## src/rtl/uart_bridge_pkg.sv

```systemverilog
// Shared constants, state encodings and small helpers for the UART-to-Wishbone bridge.
package uart_bridge_pkg;

    localparam logic [7:0] CMD_WRITE = 8'h01;
    localparam logic [7:0] CMD_READ  = 8'h02;
    localparam logic [7:0] RSP_OK    = 8'hA5;
    localparam logic [7:0] RSP_ERR   = 8'hEE;

    typedef enum logic [2:0] {
        ST_IDLE = 3'd0,
        ST_ADDR = 3'd1,
        ST_DATA = 3'd2,
        ST_BUS  = 3'd3,
        ST_RESP = 3'd4
    } bridge_state_e;

    typedef enum logic [1:0] {
        TX_IDLE  = 2'd0,
        TX_ISSUE = 2'd1,
        TX_GAP   = 2'd2,
        TX_DRAIN = 2'd3
    } tx_state_e;

    // True for the two opcodes the bridge understands.
    function automatic logic is_known_cmd(input logic [7:0] b);
        return (b == CMD_WRITE) || (b == CMD_READ);
    endfunction

    // Byte i of a little-endian 32-bit word.
    function automatic logic [7:0] byte_of(input logic [31:0] w, input logic [1:0] i);
        logic [7:0] r;
        case (i)
            2'd0:    r = w[7:0];
            2'd1:    r = w[15:8];
            2'd2:    r = w[23:16];
            2'd3:    r = w[31:24];
            default: r = 8'h00;
        endcase
        return r;
    endfunction

endpackage

```

## src/rtl/async_receiver.sv

```systemverilog
// Serial byte receiver: 8N1, mid-bit sampling, data held until RxD_clear.
module async_receiver #(
    parameter int CLK_FREQ = 50_000_000,
    parameter int BAUD     = 115200
) (
    input  logic       clk_i,
    input  logic       rst_ni,
    input  logic       RxD,
    input  logic       RxD_clear,
    output logic       RxD_data_ready,
    output logic [7:0] RxD_data
);

    localparam int         CLKS      = CLK_FREQ / BAUD;
    localparam logic [15:0] BIT_LAST  = 16'(CLKS - 1);
    localparam logic [15:0] HALF_LAST = 16'(CLKS / 2 - 1);

    typedef enum logic [1:0] {RX_IDLE, RX_START, RX_DATA, RX_STOP} rx_state_e;

    rx_state_e   state_r;
    logic        rxd_meta_r;
    logic        rxd_sync_r;
    logic [15:0] cnt_r;
    logic [2:0]  bits_r;
    logic [7:0]  shift_r;
    logic [7:0]  data_r;
    logic        ready_r;

    assign RxD_data_ready = ready_r;
    assign RxD_data       = data_r;

    // Two-flop synchroniser for the asynchronous serial input.
    always_ff @(posedge clk_i or negedge rst_ni) begin
        if (!rst_ni) begin
            rxd_meta_r <= 1'b1;
            rxd_sync_r <= 1'b1;
        end else begin
            rxd_meta_r <= RxD;
            rxd_sync_r <= rxd_meta_r;
        end
    end

    // Frame receiver: find start edge, sample each bit mid-period, check stop bit.
    always_ff @(posedge clk_i or negedge rst_ni) begin
        if (!rst_ni) begin
            state_r <= RX_IDLE;
            cnt_r   <= 16'd0;
            bits_r  <= 3'd0;
            shift_r <= 8'h00;
            data_r  <= 8'h00;
            ready_r <= 1'b0;
        end else begin
            if (RxD_clear) begin
                ready_r <= 1'b0;
            end
            case (state_r)
                RX_IDLE: begin
                    cnt_r <= 16'd0;
                    if (!rxd_sync_r) begin
                        state_r <= RX_START;
                    end
                end
                RX_START: begin
                    if (cnt_r == HALF_LAST) begin
                        cnt_r <= 16'd0;
                        bits_r <= 3'd0;
                        state_r <= rxd_sync_r ? RX_IDLE : RX_DATA;
                    end else begin
                        cnt_r <= cnt_r + 16'd1;
                    end
                end
                RX_DATA: begin
                    if (cnt_r == BIT_LAST) begin
                        cnt_r   <= 16'd0;
                        shift_r <= {rxd_sync_r, shift_r[7:1]};
                        if (bits_r == 3'd7) begin
                            state_r <= RX_STOP;
                        end else begin
                            bits_r <= bits_r + 3'd1;
                        end
                    end else begin
                        cnt_r <= cnt_r + 16'd1;
                    end
                end
                RX_STOP: begin
                    if (cnt_r == BIT_LAST) begin
                        cnt_r   <= 16'd0;
                        state_r <= RX_IDLE;
                        if (rxd_sync_r) begin
                            data_r  <= shift_r;
                            ready_r <= 1'b1;
                        end
                    end else begin
                        cnt_r <= cnt_r + 16'd1;
                    end
                end
                default: state_r <= RX_IDLE;
            endcase
        end
    end

endmodule

```

## src/rtl/async_transmitter.sv

```systemverilog
// Serial byte transmitter: 8N1; TxD_busy rises the cycle after TxD_start is accepted.
module async_transmitter #(
    parameter int CLK_FREQ = 50_000_000,
    parameter int BAUD     = 115200
) (
    input  logic       clk_i,
    input  logic       rst_ni,
    input  logic       TxD_start,
    input  logic [7:0] TxD_data,
    output logic       TxD,
    output logic       TxD_busy
);

    localparam int          CLKS     = CLK_FREQ / BAUD;
    localparam logic [15:0] BIT_LAST = 16'(CLKS - 1);

    logic        txd_r;
    logic        busy_r;
    logic [8:0]  shift_r;
    logic [15:0] cnt_r;
    logic [3:0]  bits_r;

    assign TxD      = txd_r;
    assign TxD_busy = busy_r;

    // Shift out start bit, 8 data bits LSB first, then the stop bit.
    always_ff @(posedge clk_i or negedge rst_ni) begin
        if (!rst_ni) begin
            txd_r   <= 1'b1;
            busy_r  <= 1'b0;
            shift_r <= 9'h1FF;
            cnt_r   <= 16'd0;
            bits_r  <= 4'd0;
        end else if (!busy_r) begin
            if (TxD_start) begin
                txd_r   <= 1'b0;
                shift_r <= {1'b1, TxD_data};
                cnt_r   <= 16'd0;
                bits_r  <= 4'd0;
                busy_r  <= 1'b1;
            end else begin
                txd_r <= 1'b1;
            end
        end else if (cnt_r == BIT_LAST) begin
            cnt_r <= 16'd0;
            if (bits_r == 4'd9) begin
                busy_r <= 1'b0;
            end else begin
                txd_r   <= shift_r[0];
                shift_r <= {1'b1, shift_r[8:1]};
                bits_r  <= bits_r + 4'd1;
            end
        end else begin
            cnt_r <= cnt_r + 16'd1;
        end
    end

endmodule

```

## src/rtl/uart_bridge_tx_ser.sv

```systemverilog
// Response serialiser: feeds a 1- or 4-byte buffer to the UART transmitter.
module uart_bridge_tx_ser
    import uart_bridge_pkg::*;
(
    input  logic        clk_i,
    input  logic        rst_ni,
    input  logic        go_i,
    input  logic [31:0] buf_i,
    input  logic [2:0]  len_i,
    input  logic        tx_busy_i,
    output logic        tx_start_o,
    output logic [7:0]  tx_data_o,
    output logic        done_o
);

    tx_state_e   state_r;
    logic [31:0] buf_r;
    logic [1:0]  last_r;
    logic [1:0]  idx_r;
    logic        start_r;
    logic [7:0]  data_r;
    logic        done_r;

    assign tx_start_o = start_r;
    assign tx_data_o  = data_r;
    assign done_o     = done_r;

    // Issue a start only while the transmitter is idle, then skip one cycle
    // so its busy flag has time to assert before it is sampled again.
    always_ff @(posedge clk_i or negedge rst_ni) begin
        if (!rst_ni) begin
            state_r <= TX_IDLE;
            buf_r   <= 32'h0;
            last_r  <= 2'd0;
            idx_r   <= 2'd0;
            start_r <= 1'b0;
            data_r  <= 8'h00;
            done_r  <= 1'b0;
        end else begin
            start_r <= 1'b0;
            done_r  <= 1'b0;
            case (state_r)
                TX_IDLE: begin
                    if (go_i) begin
                        buf_r  <= buf_i;
                        last_r <= 2'(len_i - 3'd1);
                        idx_r  <= 2'd0;
                        if (!tx_busy_i) begin
                            start_r <= 1'b1;
                            data_r  <= buf_i[7:0];
                            state_r <= TX_GAP;
                        end else begin
                            state_r <= TX_ISSUE;
                        end
                    end
                end
                TX_ISSUE: begin
                    if (!tx_busy_i) begin
                        start_r <= 1'b1;
                        data_r  <= byte_of(buf_r, idx_r);
                        state_r <= TX_GAP;
                    end
                end
                TX_GAP: begin
                    state_r <= TX_DRAIN;
                end
                TX_DRAIN: begin
                    if (!tx_busy_i) begin
                        if (idx_r == last_r) begin
                            done_r  <= 1'b1;
                            state_r <= TX_IDLE;
                        end else begin
                            idx_r   <= idx_r + 2'd1;
                            start_r <= 1'b1;
                            data_r  <= byte_of(buf_r, idx_r + 2'd1);
                            state_r <= TX_GAP;
                        end
                    end
                end
                default: state_r <= TX_IDLE;
            endcase
        end
    end

endmodule

```

## src/rtl/uart_wb_bridge.sv

```systemverilog
// UART-to-Wishbone debug bridge: byte commands in, single Wishbone transfer, byte reply out.
module uart_wb_bridge
    import uart_bridge_pkg::*;
#(
    parameter int ADDR_WIDTH   = 32,
    parameter int DATA_WIDTH   = 32,
    parameter int CLK_FREQ     = 50_000_000,
    parameter int BAUD         = 115200,
    parameter int BUS_TIMEOUT  = 1024,
    parameter int BYTE_TIMEOUT = 65536
) (
    input  logic                    clk_i,
    input  logic                    rst_ni,
    output logic                    wb_cyc_o,
    output logic                    wb_stb_o,
    output logic                    wb_we_o,
    output logic [ADDR_WIDTH-1:0]   wb_adr_o,
    output logic [DATA_WIDTH-1:0]   wb_dat_o,
    output logic [DATA_WIDTH/8-1:0] wb_sel_o,
    input  logic [DATA_WIDTH-1:0]   wb_dat_i,
    input  logic                    wb_ack_i,
    input  logic                    uart_rxd_i,
    output logic                    uart_txd_o,
    output logic                    busy_o
);

    localparam int BUS_CNT_W  = $clog2(BUS_TIMEOUT + 1);
    localparam int BYTE_CNT_W = $clog2(BYTE_TIMEOUT + 1);
    localparam logic [BUS_CNT_W-1:0]  BUS_LAST = BUS_CNT_W'(BUS_TIMEOUT - 1);
    localparam logic [BYTE_CNT_W-1:0] BYTE_MAX = BYTE_CNT_W'(BYTE_TIMEOUT);

    bridge_state_e           state_r;
    logic                    op_write_r;
    logic [1:0]              cnt_r;
    logic [31:0]             addr_sh_r;
    logic [31:0]             data_sh_r;
    logic [31:0]             addr_next_s;
    logic [31:0]             data_next_s;
    logic                    cyc_r;
    logic                    stb_r;
    logic                    we_r;
    logic [ADDR_WIDTH-1:0]   adr_r;
    logic [DATA_WIDTH-1:0]   dat_r;
    logic [DATA_WIDTH/8-1:0] sel_r;
    logic                    busy_r;
    logic [BUS_CNT_W-1:0]    bus_cnt_r;
    logic [BYTE_CNT_W-1:0]   byte_cnt_r;
    logic [31:0]             resp_buf_r;
    logic [2:0]              resp_len_r;
    logic                    ser_go_r;
    logic                    ser_done_s;
    logic                    rx_ready_s;
    logic [7:0]              rx_data_s;
    logic                    rx_clear_r;
    logic                    byte_vld_s;
    logic                    tx_start_s;
    logic [7:0]              tx_data_s;
    logic                    tx_busy_s;

    // data_ready stays high during the clear cycle, so mask it to count each byte once.
    assign byte_vld_s  = rx_ready_s & ~rx_clear_r;
    assign addr_next_s = {rx_data_s, addr_sh_r[31:8]};
    assign data_next_s = {rx_data_s, data_sh_r[31:8]};

    assign wb_cyc_o = cyc_r;
    assign wb_stb_o = stb_r;
    assign wb_we_o  = we_r;
    assign wb_adr_o = adr_r;
    assign wb_dat_o = dat_r;
    assign wb_sel_o = sel_r;
    assign busy_o   = busy_r;

    async_receiver #(.CLK_FREQ(CLK_FREQ), .BAUD(BAUD)) u_rx (
        .clk_i          (clk_i),
        .rst_ni         (rst_ni),
        .RxD            (uart_rxd_i),
        .RxD_clear      (rx_clear_r),
        .RxD_data_ready (rx_ready_s),
        .RxD_data       (rx_data_s)
    );

    async_transmitter #(.CLK_FREQ(CLK_FREQ), .BAUD(BAUD)) u_tx (
        .clk_i     (clk_i),
        .rst_ni    (rst_ni),
        .TxD_start (tx_start_s),
        .TxD_data  (tx_data_s),
        .TxD       (uart_txd_o),
        .TxD_busy  (tx_busy_s)
    );

    uart_bridge_tx_ser u_ser (
        .clk_i      (clk_i),
        .rst_ni     (rst_ni),
        .go_i       (ser_go_r),
        .buf_i      (resp_buf_r),
        .len_i      (resp_len_r),
        .tx_busy_i  (tx_busy_s),
        .tx_start_o (tx_start_s),
        .tx_data_o  (tx_data_s),
        .done_o     (ser_done_s)
    );

    // Inter-byte idle counter: cleared by every captured byte, saturates at the limit.
    always_ff @(posedge clk_i or negedge rst_ni) begin
        if (!rst_ni) begin
            byte_cnt_r <= '0;
        end else if (byte_vld_s) begin
            byte_cnt_r <= '0;
        end else if (byte_cnt_r != BYTE_MAX) begin
            byte_cnt_r <= byte_cnt_r + BYTE_CNT_W'(1);
        end
    end

    // Command FSM with registered Wishbone, busy and serialiser controls.
    always_ff @(posedge clk_i or negedge rst_ni) begin
        if (!rst_ni) begin
            state_r    <= ST_IDLE;
            op_write_r <= 1'b0;
            cnt_r      <= 2'd0;
            addr_sh_r  <= 32'h0;
            data_sh_r  <= 32'h0;
            cyc_r      <= 1'b0;
            stb_r      <= 1'b0;
            we_r       <= 1'b0;
            adr_r      <= '0;
            dat_r      <= '0;
            sel_r      <= '0;
            busy_r     <= 1'b0;
            bus_cnt_r  <= '0;
            resp_buf_r <= 32'h0;
            resp_len_r <= 3'd1;
            ser_go_r   <= 1'b0;
            rx_clear_r <= 1'b0;
        end else begin
            rx_clear_r <= byte_vld_s;
            ser_go_r   <= 1'b0;
            case (state_r)
                ST_IDLE: begin
                    if (byte_vld_s) begin
                        busy_r <= 1'b1;
                        if (is_known_cmd(rx_data_s)) begin
                            op_write_r <= (rx_data_s == CMD_WRITE);
                            cnt_r      <= 2'd0;
                            state_r    <= ST_ADDR;
                        end else begin
                            resp_buf_r <= {24'h0, RSP_ERR};
                            resp_len_r <= 3'd1;
                            ser_go_r   <= 1'b1;
                            state_r    <= ST_RESP;
                        end
                    end
                end
                ST_ADDR: begin
                    if (byte_vld_s) begin
                        addr_sh_r <= addr_next_s;
                        cnt_r     <= cnt_r + 2'd1;
                        if (cnt_r == 2'd3) begin
                            if (op_write_r) begin
                                state_r <= ST_DATA;
                            end else begin
                                cyc_r     <= 1'b1;
                                stb_r     <= 1'b1;
                                we_r      <= 1'b0;
                                sel_r     <= '1;
                                adr_r     <= ADDR_WIDTH'(addr_next_s);
                                dat_r     <= '0;
                                bus_cnt_r <= '0;
                                state_r   <= ST_BUS;
                            end
                        end
                    end else if (byte_cnt_r == BYTE_MAX) begin
                        busy_r  <= 1'b0;
                        state_r <= ST_IDLE;
                    end
                end
                ST_DATA: begin
                    if (byte_vld_s) begin
                        data_sh_r <= data_next_s;
                        cnt_r     <= cnt_r + 2'd1;
                        if (cnt_r == 2'd3) begin
                            cyc_r     <= 1'b1;
                            stb_r     <= 1'b1;
                            we_r      <= 1'b1;
                            sel_r     <= '1;
                            adr_r     <= ADDR_WIDTH'(addr_sh_r);
                            dat_r     <= DATA_WIDTH'(data_next_s);
                            bus_cnt_r <= '0;
                            state_r   <= ST_BUS;
                        end
                    end else if (byte_cnt_r == BYTE_MAX) begin
                        busy_r  <= 1'b0;
                        state_r <= ST_IDLE;
                    end
                end
                ST_BUS: begin
                    // Ack wins over a timeout expiring in the same cycle.
                    if (wb_ack_i) begin
                        cyc_r    <= 1'b0;
                        stb_r    <= 1'b0;
                        we_r     <= 1'b0;
                        sel_r    <= '0;
                        ser_go_r <= 1'b1;
                        state_r  <= ST_RESP;
                        if (we_r) begin
                            resp_buf_r <= {24'h0, RSP_OK};
                            resp_len_r <= 3'd1;
                        end else begin
                            resp_buf_r <= 32'(wb_dat_i);
                            resp_len_r <= 3'd4;
                        end
                    end else if (bus_cnt_r == BUS_LAST) begin
                        cyc_r      <= 1'b0;
                        stb_r      <= 1'b0;
                        we_r       <= 1'b0;
                        sel_r      <= '0;
                        resp_buf_r <= {24'h0, RSP_ERR};
                        resp_len_r <= 3'd1;
                        ser_go_r   <= 1'b1;
                        state_r    <= ST_RESP;
                    end else begin
                        bus_cnt_r <= bus_cnt_r + BUS_CNT_W'(1);
                    end
                end
                ST_RESP: begin
                    if (ser_done_s) begin
                        busy_r  <= 1'b0;
                        state_r <= ST_IDLE;
                    end
                end
                default: begin
                    cyc_r   <= 1'b0;
                    stb_r   <= 1'b0;
                    we_r    <= 1'b0;
                    sel_r   <= '0;
                    busy_r  <= 1'b0;
                    state_r <= ST_IDLE;
                end
            endcase
        end
    end

endmodule

```

## config.mk

```make
export PLATFORM = asap7
export DESIGN_NAME = uart_wb_bridge
export DESIGN_NICKNAME = d
export VERILOG_FILES = /design/src/rtl/uart_bridge_pkg.sv /design/src/rtl/async_receiver.sv /design/src/rtl/async_transmitter.sv /design/src/rtl/uart_bridge_tx_ser.sv /design/src/rtl/uart_wb_bridge.sv
export SDC_FILE = /design/constraint.sdc
export NUM_CORES = 1
export LEC_CHECK = 0
export ABC_AREA = 0
export BUFFER_PORTS_ARGS = -buffer_cell BUFx4_ASAP7_75t_R
export CAP_MARGIN = 20
export CORE_MARGIN = 1
export CORE_UTILIZATION = 30
export CORNER = BC
export CTS_CLUSTER_DIAMETER = 25
export DETAILED_ROUTE_END_ITERATION = 6
export PLACE_DENSITY = 0.48
export SYNTH_ARGS = -nofsm -noshare
export SYNTH_HDL_FRONTEND = slang
export SYNTH_SLANG_ARGS = --single-unit
```

## constraint.sdc

```tcl
# times in ps, capacitances in fF
create_clock -name clk_i -period 480 [get_ports clk_i]
set_input_delay 48 -clock clk_i [delete_from_list [all_inputs] [get_ports clk_i]]
set_output_delay 48 -clock clk_i [all_outputs]
set_load 2 [all_outputs]
```

==> impl_metrics.csv, run 1 <==
group,metric,value,unit
placed_design,dp_hpwl,3160,um
route,wl_m3,2300,um
layout,nets,1889,
route,drt_pass1_iterations,4,
logic_synthesis,yosys.area.top_type,"DFFASRHQNx1",
timing,post-route-period-util,68.4,%
setup_path,cp-start-kind,"flip-flop",
route,drc,0,
grt,grt.overflow.total,0,
clock_tree,cts_hold_buf,34,
logic_synthesis,syn_inst,1464,
setup_path,cp_common_cell,"NAND2x1",
timing,report.final.slew_viol_count,0,
setup_path,path_max_fanout,26,
setup_path,cpPeakStageDelay,61,ps
power_and_ir_drop,p_int,0.00101,W
layout,utilization,35.2,%
status,status,"finished clean",
logic_synthesis,yosys_warnings,1,
clock_tree,cts_buffer_depth,3,
clock_tree,ctsResizeCount,0,
die,row_count,100,
clock_tree,cts_setup_buffers,0,
clock_tree,clock-sinks,309,
clock_tree,worstSkewPairLatency,71,ps
power_and_ir_drop,p_seq_share,40.7,%
timing,slew_headroom,34.0,%
power_and_ir_drop,pwr-share-comb,4.6,%
route,post_drt_wl_per_cell,2.22,um
logic_synthesis,synth_seq_cells,309,
clock_tree,clk_pin_slew,15,ps
power_and_ir_drop,p_clk_share,54.7,%
logic_synthesis,synth_area_leaders,"DFFASRHQNx1 53%, NAND2x1 6.9%, OA21x2 4.7%, INVx1 3.8%, OA211x2 3.2%",
die,die_h,29.2,um
logic_synthesis,synth.most_common_cell,"DFFASRHQNx1",
grt,grt_util_all_layers,6.50,%
route,via_per_inst,6.89,
die,pin_count,109,
setup_path,endpoint_kind,"flip-flop",
die,die_w,29.2,um
route,m4_length,254,um
timing,finalSetupViolCount,0,
power_and_ir_drop,power.density,5500,nW/um^2
logic_synthesis,yosysUniqueCellTypes,45,
clock_tree,cts_max_level,1,
logic_synthesis,yosys.area.top_type_share,52.8,%
power_and_ir_drop,vdd_drop_max,3790,uV
timing,fin_skew,9.15,ps
logic_synthesis,synth_xor_area_share,0.585,%
placed_design,portBuffers,108,
setup_path,required,545,ps
setup_path,worstPathArrival,393,ps
logic_synthesis,yosys-top-cells-count,"309 x DFFASRHQNx1, 195 x INVx1, 174 x NAND2x1",
die,die_area,853,sq um
clock_tree,numCtsBuffers,19,
route,m2_length,2040,um
job,max-cap-violations,0,
power_and_ir_drop,sw_frac_of_total,28.9,%
die,start_util,30.3,%
logic_synthesis,syn-cell-area,222,sq um
setup_path,critPathKind,"reg2reg",
layout,syn_to_final_growth,16.2,%
power_and_ir_drop,switchingPower,0.000410,W
logic_synthesis,synth_fa_ha_area_share,0.0591,%
layout,antenna_cells,0,
logic_synthesis,async_flop_share,100,%
logic_synthesis,ys.flop_type,"DFFASRHQNx1",
logic_synthesis,synth-compound-area-share,21.2,%
timing,hold_violations,0,
route,ant_nets,0,
logic_synthesis,yosys.area_share.simple,18.1,%
timing,worst-slew-pin-transition,211,ps
setup_path,path_cells,"INVx1, NAND2x1, INVx1, BUFx3, NAND2x1, BUFx3, NAND2x1, OA21x2",
grt,grt_max_degree,70,
clock_tree,cts-root-buf,"BUFx8",
route,via_count,14600,
power_and_ir_drop,p_leak,133,nW
layout,drive_gt1_share,23.6,%
timing,fin_setup_tns,0,ps
hold_path,hold_path.class,"in2async",
layout,nFillCells,3647,
timing,timing.fmax,3050,MHz
logic_synthesis,synth.yosys.seq_area_share,52.8,%
die,core_area,733,sq um
timing,min_period,328,ps
setup_path,cpMaxStageDelayCell,"NAND2x1",
placed_design,gp_congestion,0.541,
logic_synthesis,avgSynthCellArea,0.152,sq um
route,drt-initial-drc-count,320,
clock_tree,cts_tree,"done",
route,wl,4690,um
grt,grt_pass1_wl,7350,um
grt,grt_pass1_vias,13400,
logic_synthesis,synth_comb_area_leader,"compound AO/OA/AOI/OAI gates",
timing,rsz0062_at_grt,"no",
-- worst paths after layout --
path                                        end  depth (start not counted)  slack [ps]                start
worst min-delay path              u_tx.TxD_busy                          2           1               rst_ni
max in group asynchronous       u_tx.shift_r[6]                          3         324               rst_ni
worst min register to register  u_tx.shift_r[7]                          1          35   u_ser.tx_data_o[7]
worst max-delay path              data_sh_r[25]                          8         152  u_rx.RxD_data_ready
worst max register to register    data_sh_r[25]                          8         152  u_rx.RxD_data_ready
min in group clk_i                resp_buf_r[5]                          3           3          wb_dat_i[5]
-- state kept, by name, summed over array words and instances, names as in the netlist, 16 cells and up --
register     cells
byte_cnt_r      17
addr_sh_r       32
wb_adr_o        32
u_ser.buf_r     32
wb_dat_o        32
u_tx.cnt_r      16
resp_buf_r      32
u_rx.cnt_r      16
data_sh_r       24
-- power groups by stage --
stage / combinational (W) / sequential, W / clock, W
after floorplan: 0.0000261 / 0.000592 / 0
after global placement: 0.0000588 / 0.000592 / 0
after detailed placement: 0.0000590 / 0.000592 / 0
after CTS: 0.0000653 / 0.000578 / 0.000793
after global routing: 0.0000706 / 0.000577 / 0.000820
final: 0.0000651 / 0.000577 / 0.000775
-- metal layers --
metal | share of wire, % | vias to the layer above | track usage, %
M1 | - | 5412 | -
M2 | 43 | 8569 | 16.3
M3 | 49 | 501 | 13.2
M4 | 5.4 | 91 | 1.25
M5 | 2.0 | 0 | 1.04
M6 | 0 | 0 | 0
M7 | 0 | - | 0
-- kinds of logic (layout without fill, tap and decap cells) --
| logic type | after synthesis | in the layout |
|---|---|---|
| other cells | 1 | 309 |
| simple gates | 439 | 439 |
| xor+xnor | 8 | 8 |
| buf+inv | 293 | 385 |
| fa+ha+maj | 1 | 1 |
| flops | 309 | 309 |
| compound gates | 413 | 413 |
-- through the flow --
stage	std cells	cell area (sq um)	total power [W]	hold slack, ps	worst slack, ps
global placement	2048	248	0.000651	33.6	151
finish	2115	258	0.00142	1.20	152
global route	2115	258	0.00147	0.129	134
CTS	2115	258	0.00144	0.672	157
detailed placement	2049	248	0.000651	32.9	156
floorplan	1772	235	0.000618	22.2	254
-- final cells by class --
cell class	instances	area, sq um	share of cell area, %
clock buffers	27	6.98	2.71
clock inverters	5	0.539	0.209
tie cells	309	13.5	5.24
flip-flops and latches	309	117	45.4
well taps	251	7.32	2.84
multi-input cells	861	88.7	34.4
repair buffers	158	15.1	5.86
inverters	195	8.53	3.31
-- critical path, delay by kind of cell (launching register included) --
kind	cells	cell delay, ps
simple gates	3	126
buf+inv	4	125
flops	1	49
compound gates	1	14
-- placed cells by master (no fill, tap or decap), types with 20 or more instances in the layout --
cell type	Yosys	layout
DFFASRHQNx1	309	309
TIEHIx1	1	309
INVx1	195	195
NAND2x1	174	174
BUFx4	0	107
OA21x2	102	102
AND3x1	75	75
AO21x1	73	73
OA211x2	61	61
AOI21x1	51	51
AND2x2	43	43
OR3x1	38	38
BUFx2	85	37
OAI22x1	35	35
OR4x1	33	33
OAI21x1	28	28
AO22x1	26	26
NOR2x1	20	20
(Power assumes the default switching activity.)
==> run 2, diff against run 1 <==
Clock period 480 ps to 320 ps, I/O delays scaled along.
==> run 2 against run 1 <==
Against the previous run: cell count increased by 3.5%; sequential share of layout area is 1.1 points lower; critical endpoint is now resp_buf_r[14]; register-to-register slack worse by 120 ps; sequential cell count is the same; clock power grew 60%; largest power group unchanged; utilization increased by 0.91 points; sequential power up 50%; die area is the same; critical path depth is 1 lower; global-route usage rose by 0.20 points; wire length rose by 2.8%; combinational power increased by 71%.
==> impl_metrics.csv, run 2 (same netlist as run 1, synthesis figures left out) <==
group,metric,value,unit
status,status,"finished clean",
layout,fin_area,265,sq um
clock_tree,numCtsBuffers,19,
clock_tree,worstSkewPairLatency,70,ps
timing,post-route-period-util,89.2,%
power_and_ir_drop,vdd_drop_max,6560,uV
job,max-cap-violations,0,
clock_tree,clk_pin_slew,14,ps
layout,final_cell_mix,"309 x DFFASRHQNx1, 309 x TIEHIx1, 195 x INVx1",
placed_design,portBuffers,108,
clock_tree,ctsResizeCount,0,
setup_path,worstPathArrival,336,ps
grt,grt_pass1_vias,13700,
grt,grt_max_degree,53,
route,wl,4820,um
grt,grt.overflow.total,0,
route,drt_pass1_iterations,4,
timing,min_period,285,ps
route,wl_m3,2400,um
timing,hold_violations,0,
timing,rsz0062_at_grt,"no",
route,via_count,14900,
die,pin_count,109,
grt,grt_util_all_layers,6.70,%
clock_tree,cts_buffer_depth,3,
power_and_ir_drop,power.total,0.00221,W
setup_path,required,370,ps
setup_path,critPathKind,"reg2reg",
route,post_drt_wl_per_cell,2.20,um
route,ant_nets,0,
timing,slew_headroom,30.9,%
route,m4_length,245,um
layout,syn_to_final_growth,19.2,%
clock_tree,cts_tree,"done",
die,die_w,29.2,um
clock_tree,clock-sinks,309,
layout,nets,1961,
timing,timing.fmax,3500,MHz
layout,drive_gt1_share,26.5,%
route,via_per_inst,6.81,
route,m2_length,2080,um
setup_path,cp-start-kind,"flip-flop",
timing,worst-slew-pin-transition,221,ps
power_and_ir_drop,p_leak,139,nW
clock_tree,cts_max_level,1,
grt,grt_pass1_wl,7570,um
layout,seq_area,117,sq um
power_and_ir_drop,power.density,8360,nW/um^2
setup_path,path_max_fanout,21,
die,core_area,733,sq um
setup_path,reg2reg_slack,35,ps
timing,fin_skew,9.02,ps
die,die_h,29.2,um
setup_path,endpoint_kind,"flip-flop",
hold_path,hold_path.class,"in2reg",
die,row_count,100,
die,start_util,30.3,%
route,drt-initial-drc-count,352,
clock_tree,cts-root-buf,"BUFx8",
layout,antenna_cells,0,
route,drc,0,
layout,nFillCells,3623,
timing,finalSetupViolCount,0,
timing,report.final.slew_viol_count,0,
placed_design,gp_congestion,0.544,
timing,fin_setup_tns,0,ps
layout,utilization,36.1,%
die,die_area,853,sq um
placed_design,placed_cell_area,250,sq um
layout,multi_input_area,88.7,sq um
placed_design,dp_hpwl,3190,um
==> run 2: power breakdown <==
group	total, W	leakage (nW)	internal [W]	switching, W
Clock	0.00124	8.02	0.000693	0.000543
Sequential	0.000867	32.2	0.000863	0.00000302
Combinational	0.000111	99.2	0.0000348	0.0000756
==> run 2: repair_timing <==
item | 4_1_cts | 5_1_grt
endpoints found under the hold margin | 91 | 0
setup buffers | 0 | 0
hold buffers | 89 | 0
==> run 2: area by class of cell <==
type	instances	area share, %
Tap cell	251	2.77
Inverter	195	3.22
Tie cell	309	5.11
Timing Repair Buffer	230	7.90
Clock inverter	4	0.242
Clock buffer	30	2.94
Sequential cell	309	44.3
Multi-Input combinational cell	861	33.5
==> run 2: worst paths after layout <==
kind / depth (start not counted) / to / from
max: 7 / resp_buf_r[14] / state_r[0]
min: 4 / resp_buf_r[4] / wb_dat_i[4]
max reg2reg: 7 / resp_buf_r[14] / state_r[0]
min reg2reg: 1 / u_rx.rxd_sync_r / u_rx.rxd_meta_r
max in group asynchronous: 6 / addr_sh_r[18] / rst_ni
min in group asynchronous: 5 / u_tx.shift_r[6] / rst_ni
==> run 2: metal layers <==
| layer | track usage (%) | up-vias | share of wire, % |
|---|---|---|---|
| M1 | - | 5558 | - |
| M2 | 16.8 | 8781 | 43 |
| M3 | 13.6 | 493 | 50 |
| M4 | 1.32 | 78 | 5.1 |
| M5 | 0.914 | 0 | 1.9 |
| M6 | 0 | 0 | 0 |
| M7 | 0 | - | 0 |
==> run 2: per-stage QoR <==
stage / hold WS (ps) / std cells / setup WS, ps
final: 5.46 / 2189 / 34.7
after global routing: 2.03 / 2189 / 21.1
after global placement: 32.3 / 2066 / 61.0
after floorplan: 6.21 / 1772 / 93.8
after CTS: 1.09 / 2189 / 40.5
after detailed placement: 31.9 / 2066 / 57.7
==> run 2: critical path, cell delays in order, from the launching register on <==
cell and delay (ps):
DFFASRHQNx1 64, NOR2x1 34, AND2x2 36, AND3x1 32, AO21x2 32, BUFx6f 25
AO22x1 22, BUFx2 13
==> run 3, diff against run 2 <==
Settings changed: RECOVER_POWER set to 100.
==> run 3 against run 2 <==
Against the previous run: sequential power is essentially flat; largest cell class unchanged; cell count stayed put; utilization down 0.10 points; worst hold slack lost 0.064 ps; first-iteration DRC count up 4.0%; count of clock-buffer cells in the layout is the same; largest power group unchanged; setup slack got worse by 11 ps; combinational power about the same.
==> impl_metrics.csv, run 3 (same netlist as run 1, synthesis figures left out) <==
group,metric,value,unit
placed_design,dp_hpwl,3190,um
die,start_util,30.3,%
clock_tree,worstSkewPairLatency,70,ps
setup_path,cp-start-kind,"flip-flop",
timing,post-route-period-util,92.6,%
layout,antenna_cells,0,
setup_path,path_max_fanout,35,
setup_path,required,383,ps
clock_tree,cts_tree,"done",
setup_path,worstPathArrival,359,ps
clock_tree,clock-sinks,309,
layout,drive_gt1_share,26.4,%
grt,grt_max_degree,53,
timing,min_period,296,ps
setup_path,worstReg2RegEnd,"wb_adr_o[27]",
layout,nFillCells,3622,
layout,nets,1961,
timing,slew_headroom,31.0,%
hold_path,holdPathStages,4,
setup_path,crit_cells,6,
setup_path,critPathKind,"reg2reg",
die,die_area,853,sq um
power_and_ir_drop,vdd_drop_max,6550,uV
clock_tree,clk_pin_slew,13,ps
timing,timing.final.ws_setup,23.8,ps
die,core_area,733,sq um
die,die_h,29.2,um
die,pin_count,109,
layout,final_cell_mix,"309 x DFFASRHQNx1, 309 x TIEHIx1, 195 x INVx1",
grt,busiest_layer,"M2",
timing,hold_violations,0,
placed_design,portBuffers,108,
die,row_count,100,
timing,report.final.slew_viol_count,0,
setup_path,reg2reg_slack,24,ps
timing,rsz0062_at_grt,"no",
route,post_drt_wl_per_cell,2.20,um
setup_path,path_delay_family,"buffers and inverters",
clock_tree,numCtsBuffers,19,
grt,grt_pass1_vias,13700,
setup_path,crit_path_end,"wb_adr_o[27]",
route,via_per_inst,6.83,
setup_path,cpPeakStageDelay,64,ps
route,drc,0,
grt,grt_util_all_layers,6.70,%
timing,timing.fmax,3380,MHz
setup_path,r2r_start,"state_r[2]",
placed_design,gp_congestion,0.544,
route,ant_nets,0,
setup_path,path_cells,"INVx1, OR3x1, AOI21x1, BUFx2, OA211x2, AO21x1",
grt,grt.overflow.total,0,
setup_path,crit_path_start,"state_r[2]",
die,die_w,29.2,um
timing,hold_ws,5.39,ps
layout,utilization,36.0,%
grt,grtUsagem4,1.32,%
timing,finalSetupViolCount,0,
job,max-cap-violations,0,
setup_path,crit_buf_inv,2,
timing,worst-slew-pin-transition,221,ps
layout,syn_to_final_growth,18.9,%
clock_tree,cts_hold_buf,89,
clock_tree,cts_max_level,1,
clock_tree,cts_setup_buffers,0,
placed_design,pre_cts_ws,57.7,ps
grt,grtUsagem2,16.8,%
status,status,"finished clean",
grt,grtUsagem3,13.6,%
route,drt-initial-drc-count,366,
route,drt_pass1_iterations,4,
power_and_ir_drop,p_leak,138,nW
clock_tree,cts-root-buf,"BUFx8",
clock_tree,ctsResizeCount,0,
power_and_ir_drop,power.density,8380,nW/um^2
timing,fin_setup_tns,0,ps
setup_path,cpMaxStageDelayCell,"BUFx2",
timing,fin_skew,8.83,ps
setup_path,endpoint_kind,"flip-flop",
route,wl,4820,um
hold_path,hold_path.class,"in2reg",
route,via_count,15000,
grt,grt_pass1_wl,7570,um
clock_tree,cts_buffer_depth,3,
setup_path,ff2ff_path_depth,6,
-- run 3: power breakdown --
group / internal [W] / total (W) / switching [W]
sequential: 0.000863 / 0.000867 / 0.00000302
clock: 0.000693 / 0.00124 / 0.000543
combinational: 0.0000328 / 0.000108 / 0.0000753
total: 0.00159 / 0.00221 / 0.000621
-- run 3: how the worst min path moves through the flow --
stage,end,from,slack [ps]
2_1_floorplan,resp_len_r[0],rst_ni,6
3_3_place_gp,u_rx.rxd_sync_r,u_rx.rxd_meta_r,32
3_5_place_dp,u_rx.rxd_sync_r,u_rx.rxd_meta_r,32
4_1_cts,resp_buf_r[9],wb_dat_i[9],1
5_1_grt,resp_buf_r[4],wb_dat_i[4],2
6_report,resp_buf_r[4],wb_dat_i[4],5
-- run 3: cell type report --
class,instances,area (sq um),area share (%)
flip-flops and latches,309,117,44.4
multi-input cells,861,88.7,33.6
repair buffers,230,20.2,7.65
tie cells,309,13.5,5.12
inverters,195,8.53,3.23
clock buffers,30,7.79,2.95
well taps,251,7.32,2.77
clock inverters,4,0.642,0.243
-- run 3: per-stage QoR --
| step | std cells | power [W] | area, sq um |
|---|---|---|---|
| 6_report | 2189 | 0.00221 | 264 |
| 5_1_grt | 2189 | 0.00228 | 264 |
| 4_1_cts | 2189 | 0.00224 | 265 |
| 3_5_place_dp | 2066 | 0.000980 | 250 |
| 3_3_place_gp | 2066 | 0.000979 | 250 |
| 2_1_floorplan | 1772 | 0.000927 | 235 |
-- run 3: worst register-to-register path, stage delays in order (launching register included) --
cell         delay [ps]
DFFASRHQNx1          63
INVx1                33
OR3x1                26
AOI21x1              13
BUFx2                64
OA211x2              76
AO21x1               17
-- run 3: metal layers --
| layer | wire, um | part of all wire, % |
|---|---|---|
| M6 | 0 | 0 |
| M3 | 2400 | 50 |
| M2 | 2060 | 43 |
| M7 | 0 | 0 |
| M5 | 91 | 1.9 |
| M4 | 257 | 5.3 |
